--- src/rtl/hazard_stall_ctrl_if.sv ---
// rtl/hazard_stall_ctrl_if.sv - pipeline-side signal bundle for the hazard/stall controller
interface hazard_stall_ctrl_if #(
    parameter int CNT_W = 32
);
    logic [31:0]      ifid_inst_i;
    logic             idex_memread_i;
    logic [4:0]       idex_rt_i;
    logic             branch_taken_i;
    logic             dmem_req_i;
    logic             dmem_ack_i;
    logic             pc_write_o;
    logic             ifid_write_o;
    logic             ifid_flush_o;
    logic             idex_flush_o;
    logic             pipe_hold_o;
    logic             memwb_flush_o;
    logic             err_o;
    logic [CNT_W-1:0] stall_cnt_o;

    modport master (
        output ifid_inst_i, idex_memread_i, idex_rt_i, branch_taken_i, dmem_req_i, dmem_ack_i,
        input  pc_write_o, ifid_write_o, ifid_flush_o, idex_flush_o, pipe_hold_o,
               memwb_flush_o, err_o, stall_cnt_o
    );

    modport slave (
        input  ifid_inst_i, idex_memread_i, idex_rt_i, branch_taken_i, dmem_req_i, dmem_ack_i,
        output pc_write_o, ifid_write_o, ifid_flush_o, idex_flush_o, pipe_hold_o,
               memwb_flush_o, err_o, stall_cnt_o
    );
endinterface

--- src/rtl/hazard_stall_ctrl.sv ---
// rtl/hazard_stall_ctrl.sv - load-use, branch-flush and data-memory stall control for the 5-stage core
module hazard_stall_ctrl #(
    parameter int TIMEOUT = 64,
    parameter int CNT_W   = 32
) (
    input logic              clk_i,
    input logic              rst_i,
    hazard_stall_ctrl_if.slave bus
);
    localparam int WC_W = $clog2(TIMEOUT + 1);
    localparam logic [WC_W-1:0] WC_LAST = WC_W'(TIMEOUT - 1);
    localparam logic [WC_W-1:0] WC_ONE  = WC_W'(1);

    typedef enum logic [1:0] {ST_RUN, ST_MEM_WAIT, ST_ERR} state_t;

    state_t           r_state;
    logic [WC_W-1:0]  r_wait_cnt;
    logic [CNT_W-1:0] r_stall_cnt;

    logic [4:0] w_rs;
    logic [4:0] w_rt;
    logic       w_lu;
    logic       w_mstl;
    logic       w_ack;
    logic       w_hold;
    logic       w_pc_write;
    logic       w_unused_bits;

    assign w_rs          = bus.ifid_inst_i[25:21];
    assign w_rt          = bus.ifid_inst_i[20:16];
    assign w_unused_bits = ^{bus.ifid_inst_i[31:26], bus.ifid_inst_i[15:0]};

    assign w_lu   = bus.idex_memread_i && (bus.idex_rt_i != 5'd0) &&
                    ((bus.idex_rt_i == w_rs) || (bus.idex_rt_i == w_rt));
    assign w_ack  = bus.dmem_req_i & bus.dmem_ack_i;
    assign w_mstl = bus.dmem_req_i & ~bus.dmem_ack_i;

    // An ack in MEM_WAIT releases the hold in the same cycle, so the RUN decode takes over.
    always_comb begin
        w_hold = 1'b0;
        case (r_state)
            ST_RUN:      w_hold = w_mstl;
            ST_MEM_WAIT: w_hold = ~w_ack;
            ST_ERR:      w_hold = 1'b1;
            default:     w_hold = 1'b1;
        endcase
    end

    assign w_pc_write        = ~rst_i & ~w_hold & ~w_lu;
    assign bus.pc_write_o    = w_pc_write;
    assign bus.ifid_write_o  = w_pc_write;
    assign bus.idex_flush_o  = ~rst_i & ~w_hold & w_lu;
    assign bus.ifid_flush_o  = ~rst_i & ~w_hold & ~w_lu & bus.branch_taken_i;
    assign bus.pipe_hold_o   = ~rst_i & w_hold;
    assign bus.memwb_flush_o = ~rst_i & w_hold;
    assign bus.err_o         = (r_state == ST_ERR);
    assign bus.stall_cnt_o   = r_stall_cnt;

    always_ff @(posedge clk_i or posedge rst_i) begin
        if (rst_i) begin
            r_state    <= ST_RUN;
            r_wait_cnt <= '0;
        end else begin
            case (r_state)
                ST_RUN: begin
                    if (w_mstl) begin
                        r_state    <= ST_MEM_WAIT;
                        r_wait_cnt <= WC_ONE;
                    end
                end
                ST_MEM_WAIT: begin
                    if (w_ack) begin
                        r_state    <= ST_RUN;
                        r_wait_cnt <= '0;
                    end else if (r_wait_cnt == WC_LAST) begin
                        r_state <= ST_ERR;
                    end else begin
                        r_wait_cnt <= r_wait_cnt + WC_ONE;
                    end
                end
                ST_ERR:  r_state <= ST_ERR;
                default: r_state <= ST_ERR;
            endcase
        end
    end

    always_ff @(posedge clk_i or posedge rst_i) begin
        if (rst_i) begin
            r_stall_cnt <= '0;
        end else if (!w_pc_write && (r_stall_cnt != {CNT_W{1'b1}})) begin
            r_stall_cnt <= r_stall_cnt + CNT_W'(1);
        end
    end
endmodule

--- src/flat_wrapper.sv ---
// flat-port wrapper written by rule: the top's interface ports become plain ports
module hazard_stall_ctrl_flat 
#(
    parameter int TIMEOUT = 64,
    parameter int CNT_W   = 32
)
  (clk_i, rst_i, bus_ifid_inst_i, bus_idex_memread_i, bus_idex_rt_i, bus_branch_taken_i, bus_dmem_req_i, bus_dmem_ack_i, bus_pc_write_o, bus_ifid_write_o, bus_ifid_flush_o, bus_idex_flush_o, bus_pipe_hold_o, bus_memwb_flush_o, bus_err_o, bus_stall_cnt_o);
  hazard_stall_ctrl_if #(.CNT_W(CNT_W)) bus_i ();
  input logic clk_i;
  input logic rst_i;
  input wire logic [$bits(bus_i.ifid_inst_i)-1:0] bus_ifid_inst_i;
  input wire logic [$bits(bus_i.idex_memread_i)-1:0] bus_idex_memread_i;
  input wire logic [$bits(bus_i.idex_rt_i)-1:0] bus_idex_rt_i;
  input wire logic [$bits(bus_i.branch_taken_i)-1:0] bus_branch_taken_i;
  input wire logic [$bits(bus_i.dmem_req_i)-1:0] bus_dmem_req_i;
  input wire logic [$bits(bus_i.dmem_ack_i)-1:0] bus_dmem_ack_i;
  output wire logic [$bits(bus_i.pc_write_o)-1:0] bus_pc_write_o;
  output wire logic [$bits(bus_i.ifid_write_o)-1:0] bus_ifid_write_o;
  output wire logic [$bits(bus_i.ifid_flush_o)-1:0] bus_ifid_flush_o;
  output wire logic [$bits(bus_i.idex_flush_o)-1:0] bus_idex_flush_o;
  output wire logic [$bits(bus_i.pipe_hold_o)-1:0] bus_pipe_hold_o;
  output wire logic [$bits(bus_i.memwb_flush_o)-1:0] bus_memwb_flush_o;
  output wire logic [$bits(bus_i.err_o)-1:0] bus_err_o;
  output wire logic [$bits(bus_i.stall_cnt_o)-1:0] bus_stall_cnt_o;
  assign bus_i.ifid_inst_i = bus_ifid_inst_i;
  assign bus_i.idex_memread_i = bus_idex_memread_i;
  assign bus_i.idex_rt_i = bus_idex_rt_i;
  assign bus_i.branch_taken_i = bus_branch_taken_i;
  assign bus_i.dmem_req_i = bus_dmem_req_i;
  assign bus_i.dmem_ack_i = bus_dmem_ack_i;
  assign bus_pc_write_o = bus_i.pc_write_o;
  assign bus_ifid_write_o = bus_i.ifid_write_o;
  assign bus_ifid_flush_o = bus_i.ifid_flush_o;
  assign bus_idex_flush_o = bus_i.idex_flush_o;
  assign bus_pipe_hold_o = bus_i.pipe_hold_o;
  assign bus_memwb_flush_o = bus_i.memwb_flush_o;
  assign bus_err_o = bus_i.err_o;
  assign bus_stall_cnt_o = bus_i.stall_cnt_o;
  hazard_stall_ctrl #(.TIMEOUT(TIMEOUT), .CNT_W(CNT_W)) u_core (.clk_i(clk_i), .rst_i(rst_i), .bus(bus_i));
endmodule
--- config.mk ---
export PLATFORM = asap7
export DESIGN_NAME = hazard_stall_ctrl_flat
export DESIGN_NICKNAME = d
export VERILOG_FILES = /design/src/rtl/hazard_stall_ctrl_if.sv /design/src/rtl/hazard_stall_ctrl.sv /design/src/flat_wrapper.sv
export SDC_FILE = /design/constraint.sdc
export NUM_CORES = 1
export LEC_CHECK = 0
export BUFFER_PORTS_ARGS = -buffer_cell BUFx2_ASAP7_75t_R
export CAP_MARGIN = 5
export CELL_PAD_IN_SITES_DETAIL_PLACEMENT = 0
export CELL_PAD_IN_SITES_GLOBAL_PLACEMENT = 1
export CORE_MARGIN = 0.75
export CORE_UTILIZATION = 40
export CORNER = BC
export CTS_CLUSTER_DIAMETER = 25
export CTS_CLUSTER_SIZE = 14
export DETAILED_ROUTE_END_ITERATION = 16
export GPL_TIMING_DRIVEN = 0
export PLACE_DENSITY_LB_ADDON = 0.15
export RECOVER_POWER = 25
export SLEW_MARGIN = 20
export SYNTH_ARGS = -nofsm -noshare
export SYNTH_HDL_FRONTEND = slang
export SYNTH_SLANG_ARGS = --single-unit
--- constraint.sdc ---
# times in ps, capacitances in fF
create_clock -name clk_i -period 690 [get_ports clk_i]
set_clock_uncertainty 5 [all_clocks]
set_input_delay 103.5 -clock clk_i [delete_from_list [all_inputs] [get_ports clk_i]]
set_output_delay 103.5 -clock clk_i [all_outputs]
set_load 0.5 [all_outputs]
--- asap7_excerpts/config.mk ---
# Excerpt of asap7/config.mk
# A value set with ?= is a default, which the design's own settings replace.
export DONT_USE_CELLS          = *x1p*_ASAP7* *xp*_ASAP7*
export DONT_USE_CELLS          += SDF* ICG*
export IO_PLACER_H             ?= M4
export IO_PLACER_V             ?= M5
export PLACE_DENSITY ?= 0.60
export MIN_ROUTING_LAYER       ?= M2
export MIN_CLK_ROUTING_LAYER   ?= M4
export MAX_ROUTING_LAYER       ?= M7
--- asap7_excerpts/tech.lef ---
# Excerpt of asap7/lef/asap7_tech_1x_201209.lef
LAYER M1
  TYPE ROUTING ;
  DIRECTION VERTICAL ;
  PITCH 0.036 ;
  WIDTH 0.018 ;
END M1
LAYER M2
  TYPE ROUTING ;
  DIRECTION HORIZONTAL ;
  WIDTH 0.018 ;
  PITCH 0.045 0.036 ;
END M2
LAYER M3
  TYPE ROUTING ;
  DIRECTION VERTICAL ;
  PITCH 0.036 ;
  WIDTH 0.018 ;
END M3
LAYER M4
  TYPE ROUTING ;
  DIRECTION HORIZONTAL ;
  PITCH 0.048 ;
  WIDTH 0.024 ;
END M4
LAYER M5
  TYPE ROUTING ;
  DIRECTION VERTICAL ;
  PITCH 0.048 ;
  WIDTH 0.024 ;
END M5
LAYER M6
  TYPE ROUTING ;
  DIRECTION HORIZONTAL ;
  PITCH 0.064 ;
  WIDTH 0.032 ;
END M6
LAYER M7
  TYPE ROUTING ;
  DIRECTION VERTICAL ;
  PITCH 0.064 ;
  WIDTH 0.032 ;
  TYPE ROUTING ;
  DIRECTION VERTICAL ;
END M7
# Excerpt of asap7/lef/asap7sc7p5t_28_R_1x_220121a.lef
SITE asap7sc7p5t
  CLASS CORE ;
  SIZE 0.054 BY 0.270 ;
END asap7sc7p5t
--- asap7_excerpts/setRC.tcl ---
# Excerpt of asap7/setRC.tcl
# kohm/um and fF/um, for estimates until the routed wires are extracted.
set_layer_rc -layer M2 -resistance 4.62311E-02 -capacitance 1.84542E-01
set_layer_rc -layer M3 -resistance 3.63251E-02 -capacitance 1.53955E-01
set_layer_rc -layer M4 -resistance 2.03083E-02 -capacitance 1.89434E-01
set_layer_rc -layer M5 -resistance 1.93005E-02 -capacitance 1.71593E-01
set_layer_rc -layer M6 -resistance 1.18619E-02 -capacitance 1.76146E-01
set_layer_rc -layer M7 -resistance 1.25311E-02 -capacitance 1.47030E-01
set_wire_rc -signal -resistance 3.23151E-02 -capacitance 1.73323E-01
set_wire_rc -clock -resistance 5.13971E-02 -capacitance 1.44549E-01
--- asap7_excerpts/cells.lib ---
/* Parts of the Liberty data used for synthesis and timing (excerpt, values as in the source). It
   holds, for a selection of cell families, the type with the most instances after synthesis (run
   1). It also covers part of the worst setup path after layout (run 1). Delay tables are given for
   some arcs of that path. The other tables are samples, cut to their first index points. All files
   have the units and conditions of the first. Everything else is left out. */
/* asap7/lib/NLDM/asap7sc7p5t_INVBUF_RVT_FF_nldm_220122.lib.gz */
library (asap7sc7p5t_INVBUF_RVT_FF_nldm_211120) {
  delay_model : table_lookup;
  capacitive_load_unit (1,ff);
  leakage_power_unit : "1pW";
  time_unit : "1ps";
  voltage_unit : "1V";
  input_threshold_pct_fall : 50;
  input_threshold_pct_rise : 50;
  nom_temperature : 0;
  nom_voltage : 0.77;
  output_threshold_pct_fall : 50;
  output_threshold_pct_rise : 50;
  slew_lower_threshold_pct_fall : 10;
  slew_lower_threshold_pct_rise : 10;
  slew_upper_threshold_pct_fall : 90;
  slew_upper_threshold_pct_rise : 90;
  operating_conditions (PVT_0P77V_0C) {
    process : 1;
    temperature : 0;
    voltage : 0.77;
  }
  lu_table_template (delay_template_7x7_x1) {
    variable_1 : input_net_transition;
    variable_2 : total_output_net_capacitance;
  }
  cell (BUFx2_ASAP7_75t_R) {
    area : 0.0729;
    pin (Y) {
      direction : output;
      function : "A";
      timing () {
        related_pin : "A";
        timing_sense : positive_unate;
        timing_type : combinational;
        cell_fall (delay_template_7x7_x1) {
          index_1 ("5, 10, 20, 40, 80, 160, 320");
          index_2 ("1.44, 2.88, 5.76, 11.52, 23.04, 46.08, 92.16");
          values ( \
            "13.3951, 15.6055, 19.421, 26.363, 39.8217, 66.6058, 120.096", \
            "15.033, 17.2451, 21.0313, 27.9712, 41.4448, 68.2199, 121.71", \
            "18.1586, 20.3794, 24.1683, 31.066, 44.5322, 71.325, 124.821", \
            "22.9131, 25.2633, 29.1814, 36.1697, 49.6531, 76.4239, 129.922", \
            "29.5341, 32.0679, 36.0939, 43.2757, 56.7233, 83.4518, 136.725", \
            "38.7051, 41.5085, 45.8997, 53.2235, 66.7106, 93.3994, 146.873", \
            "51.8613, 55.0698, 59.9474, 67.7138, 81.4166, 108.192, 161.789" \
          );
        }
      }
    }
    pin (A) {
      direction : input;
      capacitance : 0.577042;
    }
  }
  cell (INVx1_ASAP7_75t_R) {
    area : 0.04374;
    leakage_power () {
      value : 32.6162;
    }
    pin (Y) {
      direction : output;
      function : "!A";
    }
    pin (A) {
      direction : input;
      capacitance : 0.683716;
    }
  }
}
/* asap7/lib/NLDM/asap7sc7p5t_SIMPLE_RVT_FF_nldm_211120.lib.gz */
library (asap7sc7p5t_SIMPLE_RVT_FF_nldm_250407) {
  lu_table_template (delay_template_7x7) {
    variable_1 : input_net_transition;
    variable_2 : total_output_net_capacitance;
  }
  power_lut_template (power_template_7x7) {
    variable_1 : input_transition_time;
    variable_2 : total_output_net_capacitance;
  }
  cell (AND2x2_ASAP7_75t_R) {
    area : 0.08748;
    pin (Y) {
      direction : output;
      function : "(A * B)";
      timing () {
        related_pin : "B";
        timing_sense : positive_unate;
        timing_type : combinational;
        cell_fall (delay_template_7x7) {
          index_1 ("5, 10, 20, 40, 80, 160, 320");
          index_2 ("1.44, 2.88, 5.76, 11.52, 23.04, 46.08, 92.16");
          values ( \
            "13.9294, 16.1726, 19.993, 26.9498, 40.448, 67.2566, 120.767", \
            "15.5715, 17.8149, 21.6388, 28.6146, 42.1023, 68.8939, 122.448", \
            "18.7696, 20.9977, 24.8384, 31.8057, 45.2973, 72.1149, 125.675", \
            "23.5796, 25.9486, 29.8863, 36.932, 50.426, 77.243, 130.764", \
            "30.38, 32.9329, 37.0757, 44.2087, 57.7727, 84.57, 138.107", \
            "40.1348, 43.0062, 47.404, 54.7516, 68.3536, 95.1079, 148.678", \
            "54.5025, 57.6843, 62.6229, 70.5026, 84.3015, 110.899, 164.382" \
          );
        }
      }
    }
    pin (A) {
      direction : input;
      capacitance : 0.565527;
    }
    pin (B) {
      direction : input;
      capacitance : 0.577011;
    }
  }
  cell (OR3x1_ASAP7_75t_R) {
    area : 0.08748;
    cell_leakage_power : 72.8067;
    leakage_power () {
      value : 72.8067;
    }
    pin (Y) {
      direction : output;
      function : "(A) + (B) + (C)";
      internal_power () {
        related_pin : "C";
        rise_power (power_template_7x7) {
          index_1 ("5, 10");
          index_2 ("0.72, 1.44, 2.88");
          values ( \
            "0.327337, 0.338049, 0.346841", \
            "0.319188, 0.327706, 0.337795" \
          );
        }
      }
    }
    pin (A) {
      direction : input;
      capacitance : 0.653695;
    }
    pin (B) {
      direction : input;
      capacitance : 0.613187;
    }
    pin (C) {
      direction : input;
      capacitance : 0.646268;
    }
  }
}
/* asap7/lib/NLDM/asap7sc7p5t_SEQ_RVT_FF_nldm_220123.lib */
library (asap7sc7p5t_SEQ_RVT_FF_nldm_220123) {
  power_lut_template (passive_power_template_7x1) {
    variable_1 : input_transition_time;
  }
  cell (DFFASRHQNx1_ASAP7_75t_R) {
    area : 0.37908;
    leakage_power () {
      value : 190.671;
    }
    pin (QN) {
      direction : output;
      function : "IQN";
    }
    pin (CLK) {
      direction : input;
      capacitance : 0.503152;
      internal_power () {
        when : "(!D * !RESETN * !SETN * !QN)";
        rise_power (passive_power_template_7x1) {
          index_1 ("5, 10");
          values ( \
            "0.3345, 0.32966" \
          );
        }
      }
    }
    pin (D) {
      direction : input;
      capacitance : 0.623429;
    }
    pin (RESETN) {
      direction : input;
      capacitance : 0.802909;
    }
    pin (SETN) {
      direction : input;
      capacitance : 1.16446;
    }
    ff (IQN,IQNN) {
      clear : "!SETN";
      clocked_on : "CLK";
      next_state : "!D";
      preset : "!RESETN";
    }
  }
}
* Word-level counts from Yosys, hierarchy flattened
Index checks and enable logic that the tools add are counted.
** Word-level totals
- Flip-flop bits (word level) :: 41
- Input bits :: 43
- Output and inout bits :: 39
- Word-level logic and storage cells :: 45
** Cells by class
- Add/subtract/negate cells :: 2
- Equal/unequal tests :: 9
- Muxes and demuxes :: 9
- Bitwise gates (word level) :: 12
- Reductions and logical operators :: 10
** Operators by type and width (number)
- $add 32x1->32 const B :: 1
- $ne 32x32->1 const B :: 1
- $mux 7 :: 3
- $pmux 7 s2 :: 1
- $eq 5x5->1 :: 2
- $add 7x1->7 const B :: 1
- $and 1x1->1 :: 7
- $eq 7x6->1 const B :: 1
- $mux 2 :: 3
- $not 1->1 :: 5
- $reduce_bool 5->1 :: 1
- $pmux 2 s2 :: 1
- $logic_and 1x1->1 :: 3
- $ne 3x1->1 const B :: 1
- $ne 3x2->1 const B :: 1
- $reduce_and 3->1 :: 1
- $eq 2x1->1 const B :: 1
- $eq 2x2->1 const B :: 1
- $logic_not 2->1 :: 1
- $ne 2x1->1 const B :: 1
- $pmux 1 s2 :: 1
- $reduce_and 2->1 :: 1
- $reduce_bool 2->1 :: 1
- $logic_not 1->1 :: 1
- $logic_or 1x1->1 :: 1

* Longest topological paths before layout
Gate-level depths: netlist (run 1).
- Depth in word-level cells :: 8
- Mapped depth :: 9
- Mapped depth without buffers :: 6

* Worst setup path before layout (run 1)
Ideal clock, no wire load.
- Path type :: input -> output
- From :: input rst_i
- To :: output bus_pc_write_o
- Arrival :: 293.7 ps
- Required time :: 581.5 ps
- Path slack :: 287.8 ps
- Cell stages on the path :: 5
- Buffers on the path :: 2
- Cell sequence :: INVx1 -> AND3x1 -> AND2x2 -> BUFx4 -> BUFx2
** On the way
- Word-level cells in the longest chain between the ends :: 3
** Ends and longest elaborated chain
- start, declared :: line flat_wrapper.sv:10 : input logic rst_i;
- $not 1->1 :: line hazard_stall_ctrl.sv:49 : assign w_pc_write = ~rst_i & ~w_hold & ~w_lu;
- $and 1x1->1 (2 in series) :: line hazard_stall_ctrl.sv:49
- end, declared :: line flat_wrapper.sv:17 : output wire logic [$bits(bus_i.pc_write_o)-1:0] bus_pc_write_o;
No other way between the ends.

* Worst setup path in the final report (run 1)
- From :: input bus_idex_rt_i[4]
- To :: output bus_pc_write_o
** On the way
- Word-level cells in the longest chain between the ends :: 5
- Elaborated cells between the ends (all ways) :: 8
- Those cells by class :: eq/ne (2); bitwise (2); reduce/logical (4)
** Ends and longest elaborated chain
- start, declared :: line flat_wrapper.sv:13 : input wire logic [$bits(bus_i.idex_rt_i)-1:0] bus_idex_rt_i;
- $eq 5x5->1 or $reduce_bool 5->1 (tied branches) :: line hazard_stall_ctrl.sv:34, hazard_stall_ctrl.sv:33
- $logic_or 1x1->1 or $logic_and 1x1->1 (tied branches) :: line hazard_stall_ctrl.sv:34, hazard_stall_ctrl.sv:33
- $logic_and 1x1->1 (*) :: line hazard_stall_ctrl.sv:33 : assign w_lu = bus.idex_memread_i && (bus.idex_rt_i != 5'd0) &&
- $not 1->1 (*) :: line hazard_stall_ctrl.sv:49
- $and 1x1->1 (*) :: line hazard_stall_ctrl.sv:49
Mark *: on every way between the ends. The rest lies on a longest branch, timed or not.

* Cells and area after synthesis (run 1), for the excerpt's cell types
** Cells by type
- INVx1 :: number 46, area of all instances 2.012 um^2
- DFFASRHQNx1 :: number 41, area of all instances 15.542 um^2
- OR3x1 :: number 27, area of all instances 2.362 um^2
- AND2x2 :: number 7, area of all instances 0.612 um^2
- BUFx2 :: number 6, area of all instances 0.437 um^2
- types not in the excerpt (27) :: number 117, area of all instances 15.032 um^2
- total :: number 244, area of all instances 35.998 um^2

* Slew, load and delay along the final worst setup path (run 1)
Loads are pin plus wire capacitance. Wire resistance can move a delay away from a plain table lookup.
** Launch
- Path type :: input -> output
- Arrival at the input port :: 103.5 ps
** Arc by arc
- BUFx2 :: timing arc A -> Y, transitions fall -> fall, wire delay to the input 0.0 ps, input transition 0.1 ps, load 3.09 fF, arc delay 14.1 ps
- XOR2x2 :: timing arc A -> Y, transitions fall -> fall, wire delay to the input 0.4 ps, input transition 11.4 ps, load 0.60 fF, arc delay 19.2 ps
- OR5x1 :: timing arc D -> Y, transitions fall -> fall, wire delay to the input 0.1 ps, input transition 6.4 ps, load 0.79 fF, arc delay 31.5 ps
- AO21x1 :: timing arc A2 -> Y, transitions fall -> fall, wire delay to the input 0.1 ps, input transition 11.5 ps, load 2.55 fF, arc delay 20.2 ps
- AND2x2 :: timing arc B -> Y, transitions fall -> fall, wire delay to the input 0.2 ps, input transition 16.3 ps, load 4.26 fF, arc delay 21.2 ps
- BUFx4 :: timing arc A -> Y, transitions fall -> fall, wire delay to the input 0.7 ps, input transition 15.2 ps, load 12.94 fF, arc delay 29.4 ps
- BUFx2 :: timing arc A -> Y, transitions fall -> fall, wire delay to the input 0.3 ps, input transition 23.1 ps, load 0.63 fF, arc delay 17.6 ps
- BUFx2 :: timing arc A -> Y, transitions fall -> fall, wire delay to the input 0.0 ps, input transition 5.5 ps, load 0.59 fF, arc delay 12.3 ps
** At the end point
- Arrival :: 271.0 ps
- Required time :: 581.5 ps
- Path slack :: 310.5 ps

==> summary.txt, run 1 <==
Timing
  • Final setup fails: 0
  • RSZ-0062 raised after global routing: no
  • Slew Viols, Final: 0
  • Min Clock Period, post-route: between 300 and 400 ps
  • Max_slew headroom: 0.7080
  • Worst-Margin Slew: 93.44 ps
  • Max Fclk: 2635 MHz
  • Final setup TNS: 0 ps
  • Final hold violations: 0
  • Crit share post-route: 0.5499

GRT
  • Total global-route track usage: 0.06811
  • Grt M3 use: 0.1403
  • Vias in the first global route: 2455
  • M2 global-route usage: 0.1459
  • Largest net degree at the start of global routing: 17
  • Grt peak-use layer: M2
  • Grt ovf: 0
  • First-pass GRT wire length: roughly 1100 um
  • M4 Resource Use GR: 0.02314

Clock tree
  • TritonCTS Buffers: 5
  • Post-cts gate resize count: 0
  • Clock Latency Late Sink: 42 ps
  • Hold Buf Count CTS: 0
  • H-tree levels: 2
  • Sinks on the clock net: around 40
  • CTS root buf: BUFx2
  • Post-CTS setup buffer count: 0
  • Worst-path clk slew: around 29 ps
  • CTS tree: built
  • CTS Buffer Depth: 2

Synth
  • Syn avg cell area: between 0.1 and 0.15 um2
  • Count of different cell masters after synthesis: 32
  • #FFs+latches synth: 41
  • Asr flop ratio synth: 1.000
  • Yosys top cell by area: DFFASRHQNx1
  • Synth top area share: 0.4318
  • Post-Syn Area: 36.00 um2
  • Cells after synthesis: 244
  • Top post-synthesis cells by area: DFFASRHQNx1 43%, XNOR2x2 8.5%, OR3x1 6.6%, INVx1 5.6%, XOR2x2 4.5%
  • YS warnings: 1
  • Primary FF master, synth: DFFASRHQNx1
  • Sequential fraction of the synthesis area: 0.4318

Floorplan
  • Die area: 120.7 um2
  • Die H: roughly 11 um
  • Starting density of the core: 0.4150
  • Die width: around 11 um
  • Ports: 82
  • Std cell rows: 34
  • Core Region: slightly below 90 um2

Finish
  • Ant. Diodes: 0
  • Register area: approximately 16 um2
  • Fin util: 0.5173
  • Area grow syn2layout: 24.67%
  • Fill count: between 500 and 600
  • Area of the multi-input gates: around 17 um2
  • Share of layout cells above drive strength 1: 0.3966
  • Fin nets: around 400

Pwr
  • Internal power: between 0.15 and 0.2 mW
  • Leakage Power: between 20 and 25 nW
  • Power density cells: about 6100 nW/um2
  • Sw power: ~0.093 mW
  • Switching part of the total power: 0.3429
  • VDD IR-drop max: approximately 1700 uV
  • Clk pwr share: 0.182
  • Logic pwr share: 0.366
  • Proportion of power drawn by flip-flops and latches: 0.452

Worst setup path
  • Critical path data required time: between 500 and 600 ps
  • Setup Crit Path Kind: in -> out
  • Worst setup SP type: primary input
  • Critical Path AT: around 270 ps
  • Worst reg2reg setup slack: just under 400 ps
  • Maximum fanout along the worst path: 11
  • CP Capture Type: output pin

Drt
  • Final wirelength: roughly 640 um
  • Vias/cell: between 5 and 6
  • DR iter-0 viols: 46
  • DRC: 0
  • Vias: approximately 2500
  • Pre-antenna DRT Iters: 2
  • Routed Antenna Nets: 0
  • WL per Instance: around 1.5 um

Outcome
  • Outcome: complete, no violations

Worst hold path
  • Hold Crit Class: reg -> reg

Placed design
  • DP HPWL: slightly above 500 um
  • GP Congestion: roughly 0.53
  • Port-buffer cells: slightly below 60

Job
  • Max-cap viol count: 0
==> per-layer routing <==
| metal | part of all wire | wire (um) |
|---|---|---|
| M2 | 0.39 | 252 |
| M3 | 0.50 | 321 |
| M4 | 0.072 | 46 |
| M5 | 0.034 | 22 |
| M6 | 0 | 0 |
| M7 | 0 | 0 |
==> synthesized netlist by cell type (5+ instances only) <==
library cell and instances:
BUFx2 6, AND2x2 7, OR2x2 7, OR5x1 7, XOR2x2 10, XNOR2x2 19
OR3x1 27, OR4x2 8, OA21x2 5, XNOR2x1 9, AO21x1 9, INVx1 46
DFFASRHQNx1 41, OR4x1 15
==> flip-flops by register name, indices dropped and copies added, names as in the netlist <==
| signal | count |
|---|---|
| u_core.r_wait_cnt | 7 |
| u_core.bus.stall_cnt_o | 32 |
| u_core.r_state | 2 |
==> power groups by stage <==
| stage | logic [mW] | registers [mW] | clock network, mW |
|---|---|---|---|
| 5_1_grt | 0.105 | 0.125 | 0.0527 |
| 4_1_cts | 0.101 | 0.123 | 0.0503 |
| 6_report | 0.0997 | 0.123 | 0.0495 |
| 2_1_floorplan | 0.0752 | 0.123 | 0 |
| 3_5_place_dp | 0.101 | 0.125 | 0 |
| 3_3_place_gp | 0.0998 | 0.126 | 0 |
==> layout make-up <==
| cell class | instances | area share |
|---|---|---|
| Clock inverter | 2 | 0.003574 |
| Timing Repair Buffer | 61 | 0.09909 |
| Sequential cell | 41 | 0.3463 |
| Tie cell | 41 | 0.03996 |
| Multi-Input combinational cell | 145 | 0.3837 |
| Tap cell | 68 | 0.04418 |
| Clock buffer | 6 | 0.01202 |
| Inverter | 46 | 0.04483 |
| Buffer | 11 | 0.02632 |
==> metrics by stage <==
stage | worst slack [ps] | power [mW] | cells | instance area (um2) | hold slack (ps)
floorplan | 287.8 | 0.1977 | 284 | 37.75 | 37.73
global placement | 229.6 | 0.2256 | 411 | 44.03 | 40.23
detailed placement | 303.1 | 0.2267 | 413 | 44.32 | 39.69
CTS | 303.0 | 0.2748 | 421 | 45.02 | 40.09
global route | 301.1 | 0.2828 | 421 | 44.88 | 41.57
finish | 310.5 | 0.2721 | 421 | 44.88 | 39.74
==> placed cells by master (no fill, tap or decap), types with 2 or more instances in the layout <==
cell type / Yosys / final
OR2x2: 7 / 7
BUFx2: 6 / 72
OAI21x1: 3 / 3
DFFASRHQNx1: 41 / 41
OR4x1: 15 / 15
AND2x2: 7 / 7
OR3x1: 27 / 27
OR4x2: 8 / 8
BUFx6f: 2 / 2
AND3x1: 3 / 3
AO21x1: 9 / 9
NOR2x1: 2 / 2
XNOR2x1: 9 / 9
XOR2x2: 10 / 10
OR5x1: 7 / 7
AO32x1: 2 / 2
TIEHIx1: 1 / 41
XNOR2x2: 19 / 19
NAND2x1: 3 / 3
OA21x2: 5 / 5
NOR3x2: 2 / 2
INVx1: 46 / 46
==> cells by family (layout without fill, tap and decap cells) <==
| family | after synthesis | in the layout | share of synthesized area |
|---|---|---|---|
| xor+xnor | 38 | 38 | 0.1729 |
| simple gates | 83 | 83 | 0.2337 |
| buf+inv | 57 | 126 | 0.08870 |
| compound gates | 24 | 24 | 0.07169 |
| other cells | 1 | 41 | 0.001215 |
| flops | 41 | 41 | 0.4318 |
==> worst max-delay path, cell delays in order <==
cell and delay [ps]:
BUFx2 14, XOR2x2 19, OR5x1 32, AO21x1 20, AND2x2 21, BUFx4 29, BUFx2 18, BUFx2 12
==> path summary, 6_finish.rpt <==
kind                                              end  cells after the start                        from
max                                    bus_pc_write_o                      8            bus_idex_rt_i[4]
min reg2reg                u_core.bus.stall_cnt_o[23]                      1  u_core.bus.stall_cnt_o[23]
max in group asynchronous  u_core.bus.stall_cnt_o[29]                      3                       rst_i
max reg2reg                u_core.bus.stall_cnt_o[26]                      9   u_core.bus.stall_cnt_o[0]
min in group asynchronous           u_core.r_state[1]                      2                       rst_i
min                        u_core.bus.stall_cnt_o[23]                      1  u_core.bus.stall_cnt_o[23]
No activity file was read; power rests on OpenSTA's default activity.
==> run 2, diff against run 1 <==
--- a/config.mk
+++ b/config.mk
@@ -5,12 +5,13 @@
 export SDC_FILE = /design/constraint.sdc
 export NUM_CORES = 1
 export LEC_CHECK = 0
+export ABC_AREA = 1
 export BUFFER_PORTS_ARGS = -buffer_cell BUFx2_ASAP7_75t_R
 export CAP_MARGIN = 5
 export CELL_PAD_IN_SITES_DETAIL_PLACEMENT = 0
 export CELL_PAD_IN_SITES_GLOBAL_PLACEMENT = 1
 export CORE_MARGIN = 0.75
-export CORE_UTILIZATION = 40
+export CORE_UTILIZATION = 39
 export CORNER = BC
 export CTS_CLUSTER_DIAMETER = 25
 export CTS_CLUSTER_SIZE = 14
==> constraint.sdc (replaced) <==
# times in ps, capacitances in fF
create_clock -name clk_i -period 310 [get_ports clk_i]
set_clock_uncertainty 5 [all_clocks]
set_input_delay 46.5 -clock clk_i [delete_from_list [all_inputs] [get_ports clk_i]]
set_output_delay 46.5 -clock clk_i [all_outputs]
set_load 0.5 [all_outputs]
==> summary.txt, run 2 <==
Placed design
  • Pre-CTS setup slack: -2.539 ps
  • GP Congestion: between 0.5 and 0.6
  • DP HPWL: roughly 670 um
  • Cell Area, Placed: approximately 55 um2
  • Port-buffer cells: 59

Clock tree
  • TritonCTS Buffers: 5
  • Worst-path clk slew: between 15 and 20 ps
  • Clock Latency Late Sink: 43 ps
  • CTS root buf: BUFx4
  • Sinks on the clock net: 41
  • CTS Buffer Depth: 2
  • H-tree levels: 2
  • CTS tree: built

Outcome
  • Outcome: complete, no violations

Job
  • Max-cap viol count: 0

Pwr
  • Power density cells: roughly 5000 nW/um2
  • VDD IR-drop max: approximately 2600 uV
  • Tot Pwr: 0.2806 mW
  • Leakage Power: roughly 32 nW

GRT
  • Largest net degree at the start of global routing: 43
  • Total global-route track usage: 0.07207
  • Vias in the first global route: slightly above 3000
  • First-pass GRT wire length: approximately 1400 um
  • Grt ovf: 0

Timing
  • Max Fclk: about 3400 MHz
  • Max_slew headroom: 0.5477
  • Setup slack after layout: ~15 ps
  • RSZ-0062 raised after global routing: no
  • Min Clock Period, post-route: 295.3 ps
  • Crit share post-route: 0.9527
  • Worst-Margin Slew: between 100 and 150 ps
  • Slew Viols, Final: 0
  • Final setup fails: 0
  • Final hold violations: 0
  • Final setup TNS: 0 ps

Worst setup path
  • Worst setup SP type: register
  • Critical path data required time: 259 ps
  • Setup Crit Path Kind: reg -> out
  • CP Capture Type: output pin
  • Maximum fanout along the worst path: 11
  • Critical Path AT: roughly 240 ps

Synth
  • Syn avg cell area: around 0.13 um2
  • #FFs+latches synth: 41
  • Yosys top cell by area: DFFASRHQNx1
  • Sequential fraction of the synthesis area: 0.3357
  • Top post-synthesis cells by area: DFFASRHQNx1 34%, OAI21x1 17%, XOR2x2 11%, NOR2x1 9.1%, NAND2x1 6.8%
  • YS warnings: 1
  • Post-Syn Area: between 40 and 50 um2
  • Top cells by count, synth: 68 x OAI21x1, 53 x INVx1, 48 x NOR2x1
  • Count of different cell masters after synthesis: 26
  • Asr flop ratio synth: 1.000
  • Most instantiated library cell after synthesis: OAI21x1
  • Cells after synthesis: roughly 350
  • Synth top area share: 0.3357
  • Primary FF master, synth: DFFASRHQNx1

Drt
  • Routed Antenna Nets: 0
  • DR iter-0 viols: 49
  • WL per Instance: 1.591 um
  • Vias/cell: between 5 and 6
  • Pre-antenna DRT Iters: 4
  • DRC: 0
  • Vias: about 3200
  • Final wirelength: approximately 860 um

Worst hold path
  • Hold Crit Class: in -> async

Floorplan
  • Core Region: around 120 um2
  • Die width: 12.39 um
  • Die area: 153.6 um2
  • Die H: between 10 and 15 um
  • Std cell rows: 40
  • Starting density of the core: 0.3949
  • Ports: 82

Finish
  • Fin nets: roughly 500
  • Commonest non-fill, non-tap cell in the layout: OAI21x1
  • Max FFs per register: 32
  • Ant. Diodes: 0
  • Area grow syn2layout: 20.16%
  • Fin util: 0.4745
  • Most frequent cells in the layout: 68 x OAI21x1, 67 x BUFx2, 52 x INVx1
  • Share of layout cells above drive strength 1: 0.3013
  • Design area: around 56 um2
[run 2: changes by cell type in the layout (fill, tap and decap cells not counted), sizes merged, moves of 8 or more]
| cell | change |
|---|---|
| OR4 | -19 |
| NOR2 | +49 |
| XOR2 | +21 |
| XNOR2 | -23 |
| OAI21 | +65 |
| NAND2 | +35 |
| INV | +8 |
| OR3 | -28 |
[run 2: where the power goes]
part	switching, mW	internal, mW
logic	0.0192	0.0140
registers	0	0.121
clock network	0.0659	0.0606
[run 2: kinds of logic (layout without fill, tap and decap cells)]
family                 after synthesis  count (layout)  share of synthesized area
AO/OA/AOI/OAI                       87              87                     0.2186
AND/OR/NAND/NOR                    118             118                     0.2431
other                                1              41                  0.0009449
flip-flops                          41              41                     0.3357
XOR/XNOR                            36              36                     0.1247
buffers and inverters               68             135                    0.07685
[run 2: area by class of cell]
cell class              instances  area, um2
plain buffers                  12      1.050
clock buffers                   6     0.7436
fillers                       675      61.60
inverters                      56      2.537
multi-input cells             241      27.15
flip-flops and latches         41      15.54
tie cells                      41      1.793
repair buffers                 61      4.476
well taps                      80      2.333
[run 2: worst max-delay path: stages (launching register included)]
cell and delay [ps]:
DFFASRHQNx1 54, INVx1 14, NOR2x1 11, AND3x1 25, OAI21x1 14, AOI21x1 21
BUFx3 26, BUFx2 18, BUFx2 12
[run 2: final timing paths]
kind                       cells after the start                         end  slack (ps)                  startpoint
max                                            8              bus_pc_write_o          15           u_core.r_state[1]
min                                            2           u_core.r_state[0]          32                       rst_i
max reg2reg                                    9  u_core.bus.stall_cnt_o[19]          55   u_core.bus.stall_cnt_o[0]
min reg2reg                                    1  u_core.bus.stall_cnt_o[31]          32  u_core.bus.stall_cnt_o[31]
max in group asynchronous                      2  u_core.bus.stall_cnt_o[24]         239                       rst_i
min in group clk_i                             1  u_core.bus.stall_cnt_o[31]          32  u_core.bus.stall_cnt_o[31]
[run 2: layer usage]
layer,track usage,up-vias,routed length (um)
M4,0.02634,27,63
M7,0,-,0
M6,0,0,0
M3,0.1440,116,420
M1,-,1270,-
M5,0.01853,0,23
M2,0.1642,1747,349
[run 2: timing repair]
action,4_1_cts,5_1_grt
gates resized for setup,0,1
hold buffers,0,0
setup endpoints to repair,3,2
setup buffers,1,1
[run 2: through the flow]
step	hold slack, ps	instances
floorplan	30.91	391
global placement	32.00	530
detailed placement	32.70	530
CTS	32.89	537
global route	33.81	538
finish	31.50	538
==> run 3, diff against run 2 <==
--- a/config.mk
+++ b/config.mk
@@ -6,16 +6,16 @@
 export NUM_CORES = 1
 export LEC_CHECK = 0
 export ABC_AREA = 1
-export BUFFER_PORTS_ARGS = -buffer_cell BUFx2_ASAP7_75t_R
 export CAP_MARGIN = 5
 export CELL_PAD_IN_SITES_DETAIL_PLACEMENT = 0
 export CELL_PAD_IN_SITES_GLOBAL_PLACEMENT = 1
 export CORE_MARGIN = 0.75
-export CORE_UTILIZATION = 39
+export CORE_UTILIZATION = 40
 export CORNER = BC
 export CTS_CLUSTER_DIAMETER = 25
 export CTS_CLUSTER_SIZE = 14
 export DETAILED_ROUTE_END_ITERATION = 16
+export DONT_BUFFER_PORTS = 1
 export GPL_TIMING_DRIVEN = 0
 export PLACE_DENSITY_LB_ADDON = 0.15
 export RECOVER_POWER = 25
==> summary.txt, run 3 (synthesized netlist as in run 2, its figures left out) <==
Outcome
  • Outcome: complete, no violations

Floorplan
  • Die width: 12.26 um
  • Starting density of the core: 0.4091
  • Die H: around 12 um
  • Std cell rows: 39
  • Ports: 82
  • Die area: ~150 um2
  • Core Region: 113.2 um2

Worst setup path
  • CP Capture Type: output pin
  • Setup Crit Path Kind: reg -> out
  • Worst setup SP type: register
  • Critical path data required time: 259 ps
  • Worst reg2reg setup slack: between 50 and 60 ps
  • Maximum fanout along the worst path: 11
  • Critical Path AT: 241 ps

Finish
  • Design area: about 50 um2
  • Fin cells: roughly 480
  • Max FFs per register: 32
  • Fin util: 0.4552
  • Ant. Diodes: 0
  • Area grow syn2layout: 11.28%
  • Commonest non-fill, non-tap cell in the layout: OAI21x1
  • Fin nets: 442
  • Share of layout cells above drive strength 1: 0.2000
  • Fill count: ~620
  • Most frequent cells in the layout: 68 x OAI21x1, 52 x INVx1, 48 x NOR2x1

Drt
  • Vias: roughly 3000
  • Vias/cell: 6.105
  • WL per Instance: between 1.5 and 2 um
  • Pre-antenna DRT Iters: 2
  • DRC: 0
  • Routed Antenna Nets: 0
  • Final wirelength: 853 um
  • DR iter-0 viols: 30

Timing
  • Hold Slack: 14.14 ps
  • RSZ-0062 raised after global routing: no
  • Min Clock Period, post-route: 292.8 ps
  • Final setup fails: 0
  • Final setup TNS: 0 ps
  • Max_slew headroom: 0.5321
  • Slew Viols, Final: 0
  • Max Fclk: between 3000 and 4000 MHz
  • Crit share post-route: 0.9444
  • Worst-Margin Slew: between 100 and 150 ps
  • Final hold violations: 0
  • Setup slack after layout: about 17 ps

Clock tree
  • Sinks on the clock net: 41
  • Post-cts gate resize count: 0
  • Worst-path clk slew: ~20 ps
  • CTS root buf: BUFx4
  • Clock Latency Late Sink: 43 ps
  • CTS tree: built
  • CTS Buffer Depth: 2
  • TritonCTS Buffers: 5
  • H-tree levels: 2

Pwr
  • Leakage Power: approximately 28 nW
  • VDD IR-drop max: ~2500 uV
  • Tot Pwr: around 0.30 mW
  • Power density cells: slightly below 6000 nW/um2

Placed design
  • Cell Area, Placed: slightly above 50 um2
  • Placed cells: 469
  • Port-buffer cells: 0
  • Pre-CTS setup slack: between 20 and 30 ps
  • GP Congestion: between 0.5 and 0.6
  • DP HPWL: between 600 and 700 um

GRT
  • Grt ovf: 0
  • Vias in the first global route: ~2900
  • First-pass GRT wire length: between 1000 and 1500 um
  • Largest net degree at the start of global routing: 43
  • Total global-route track usage: 0.07301

Job
  • Max-cap viol count: 0

Worst hold path
  • Hold Crit Class: in -> async
## run 3: path summary, 6_finish.rpt
| path | cells past startpoint | end | startpoint |
|---|---|---|---|
| setup / recovery | 7 | bus_pc_write_o | u_core.r_state[1] |
| hold / removal | 1 | u_core.bus.stall_cnt_o[2] | rst_i |
| setup reg to reg | 9 | u_core.bus.stall_cnt_o[12] | u_core.bus.stall_cnt_o[0] |
| hold reg to reg | 1 | u_core.bus.stall_cnt_o[31] | u_core.bus.stall_cnt_o[31] |
| max in group asynchronous | 1 | u_core.bus.stall_cnt_o[16] | rst_i |
| min in group clk_i | 3 | u_core.r_wait_cnt[6] | bus_dmem_req_i |
## run 3: timing repair
action                                  in CTS  in global routing
hold buffers                                 0                  0
endpoints found under the setup margin       2                  0
setup buffers                                1                  0
## run 3: area by class of cell
cell class	instances	area, um2	area share
Multi-Input combinational cell	241	27.15	0.5270
Sequential cell	41	15.54	0.3017
Inverter	56	2.537	0.04925
Tap cell	78	2.274	0.04416
Tie cell	41	1.793	0.03481
Clock buffer	8	1.094	0.02123
Buffer	12	1.035	0.02010
Timing Repair Buffer	1	0.08748	0.001698
## run 3: report_power, final
part | switching, mW | internal [mW] | total (mW)
registers | 0 | 0.121 | 0.121
logic | 0.0155 | 0.00940 | 0.0249
clock network | 0.0691 | 0.0893 | 0.158
total | 0.0845 | 0.219 | 0.304
## run 3: metal layers
layer / routed length [um] / up-vias / track usage
M7: 0 / - / 0
M6: 0 / 0 / 0
M5: 29 / 0 / 0.01773
M4: 75 / 30 / 0.03209
M3: 421 / 116 / 0.1454
M2: 327 / 1620 / 0.1622
M1: - / 1152 / -
## run 3: critical path: stages (launching register included)
cell and delay [ps]:
DFFASRHQNx1 56, INVx1 14, NOR2x1 12, AND3x1 25
OAI21x1 14, AOI21x1 20, BUFx2 32, BUFx2 20
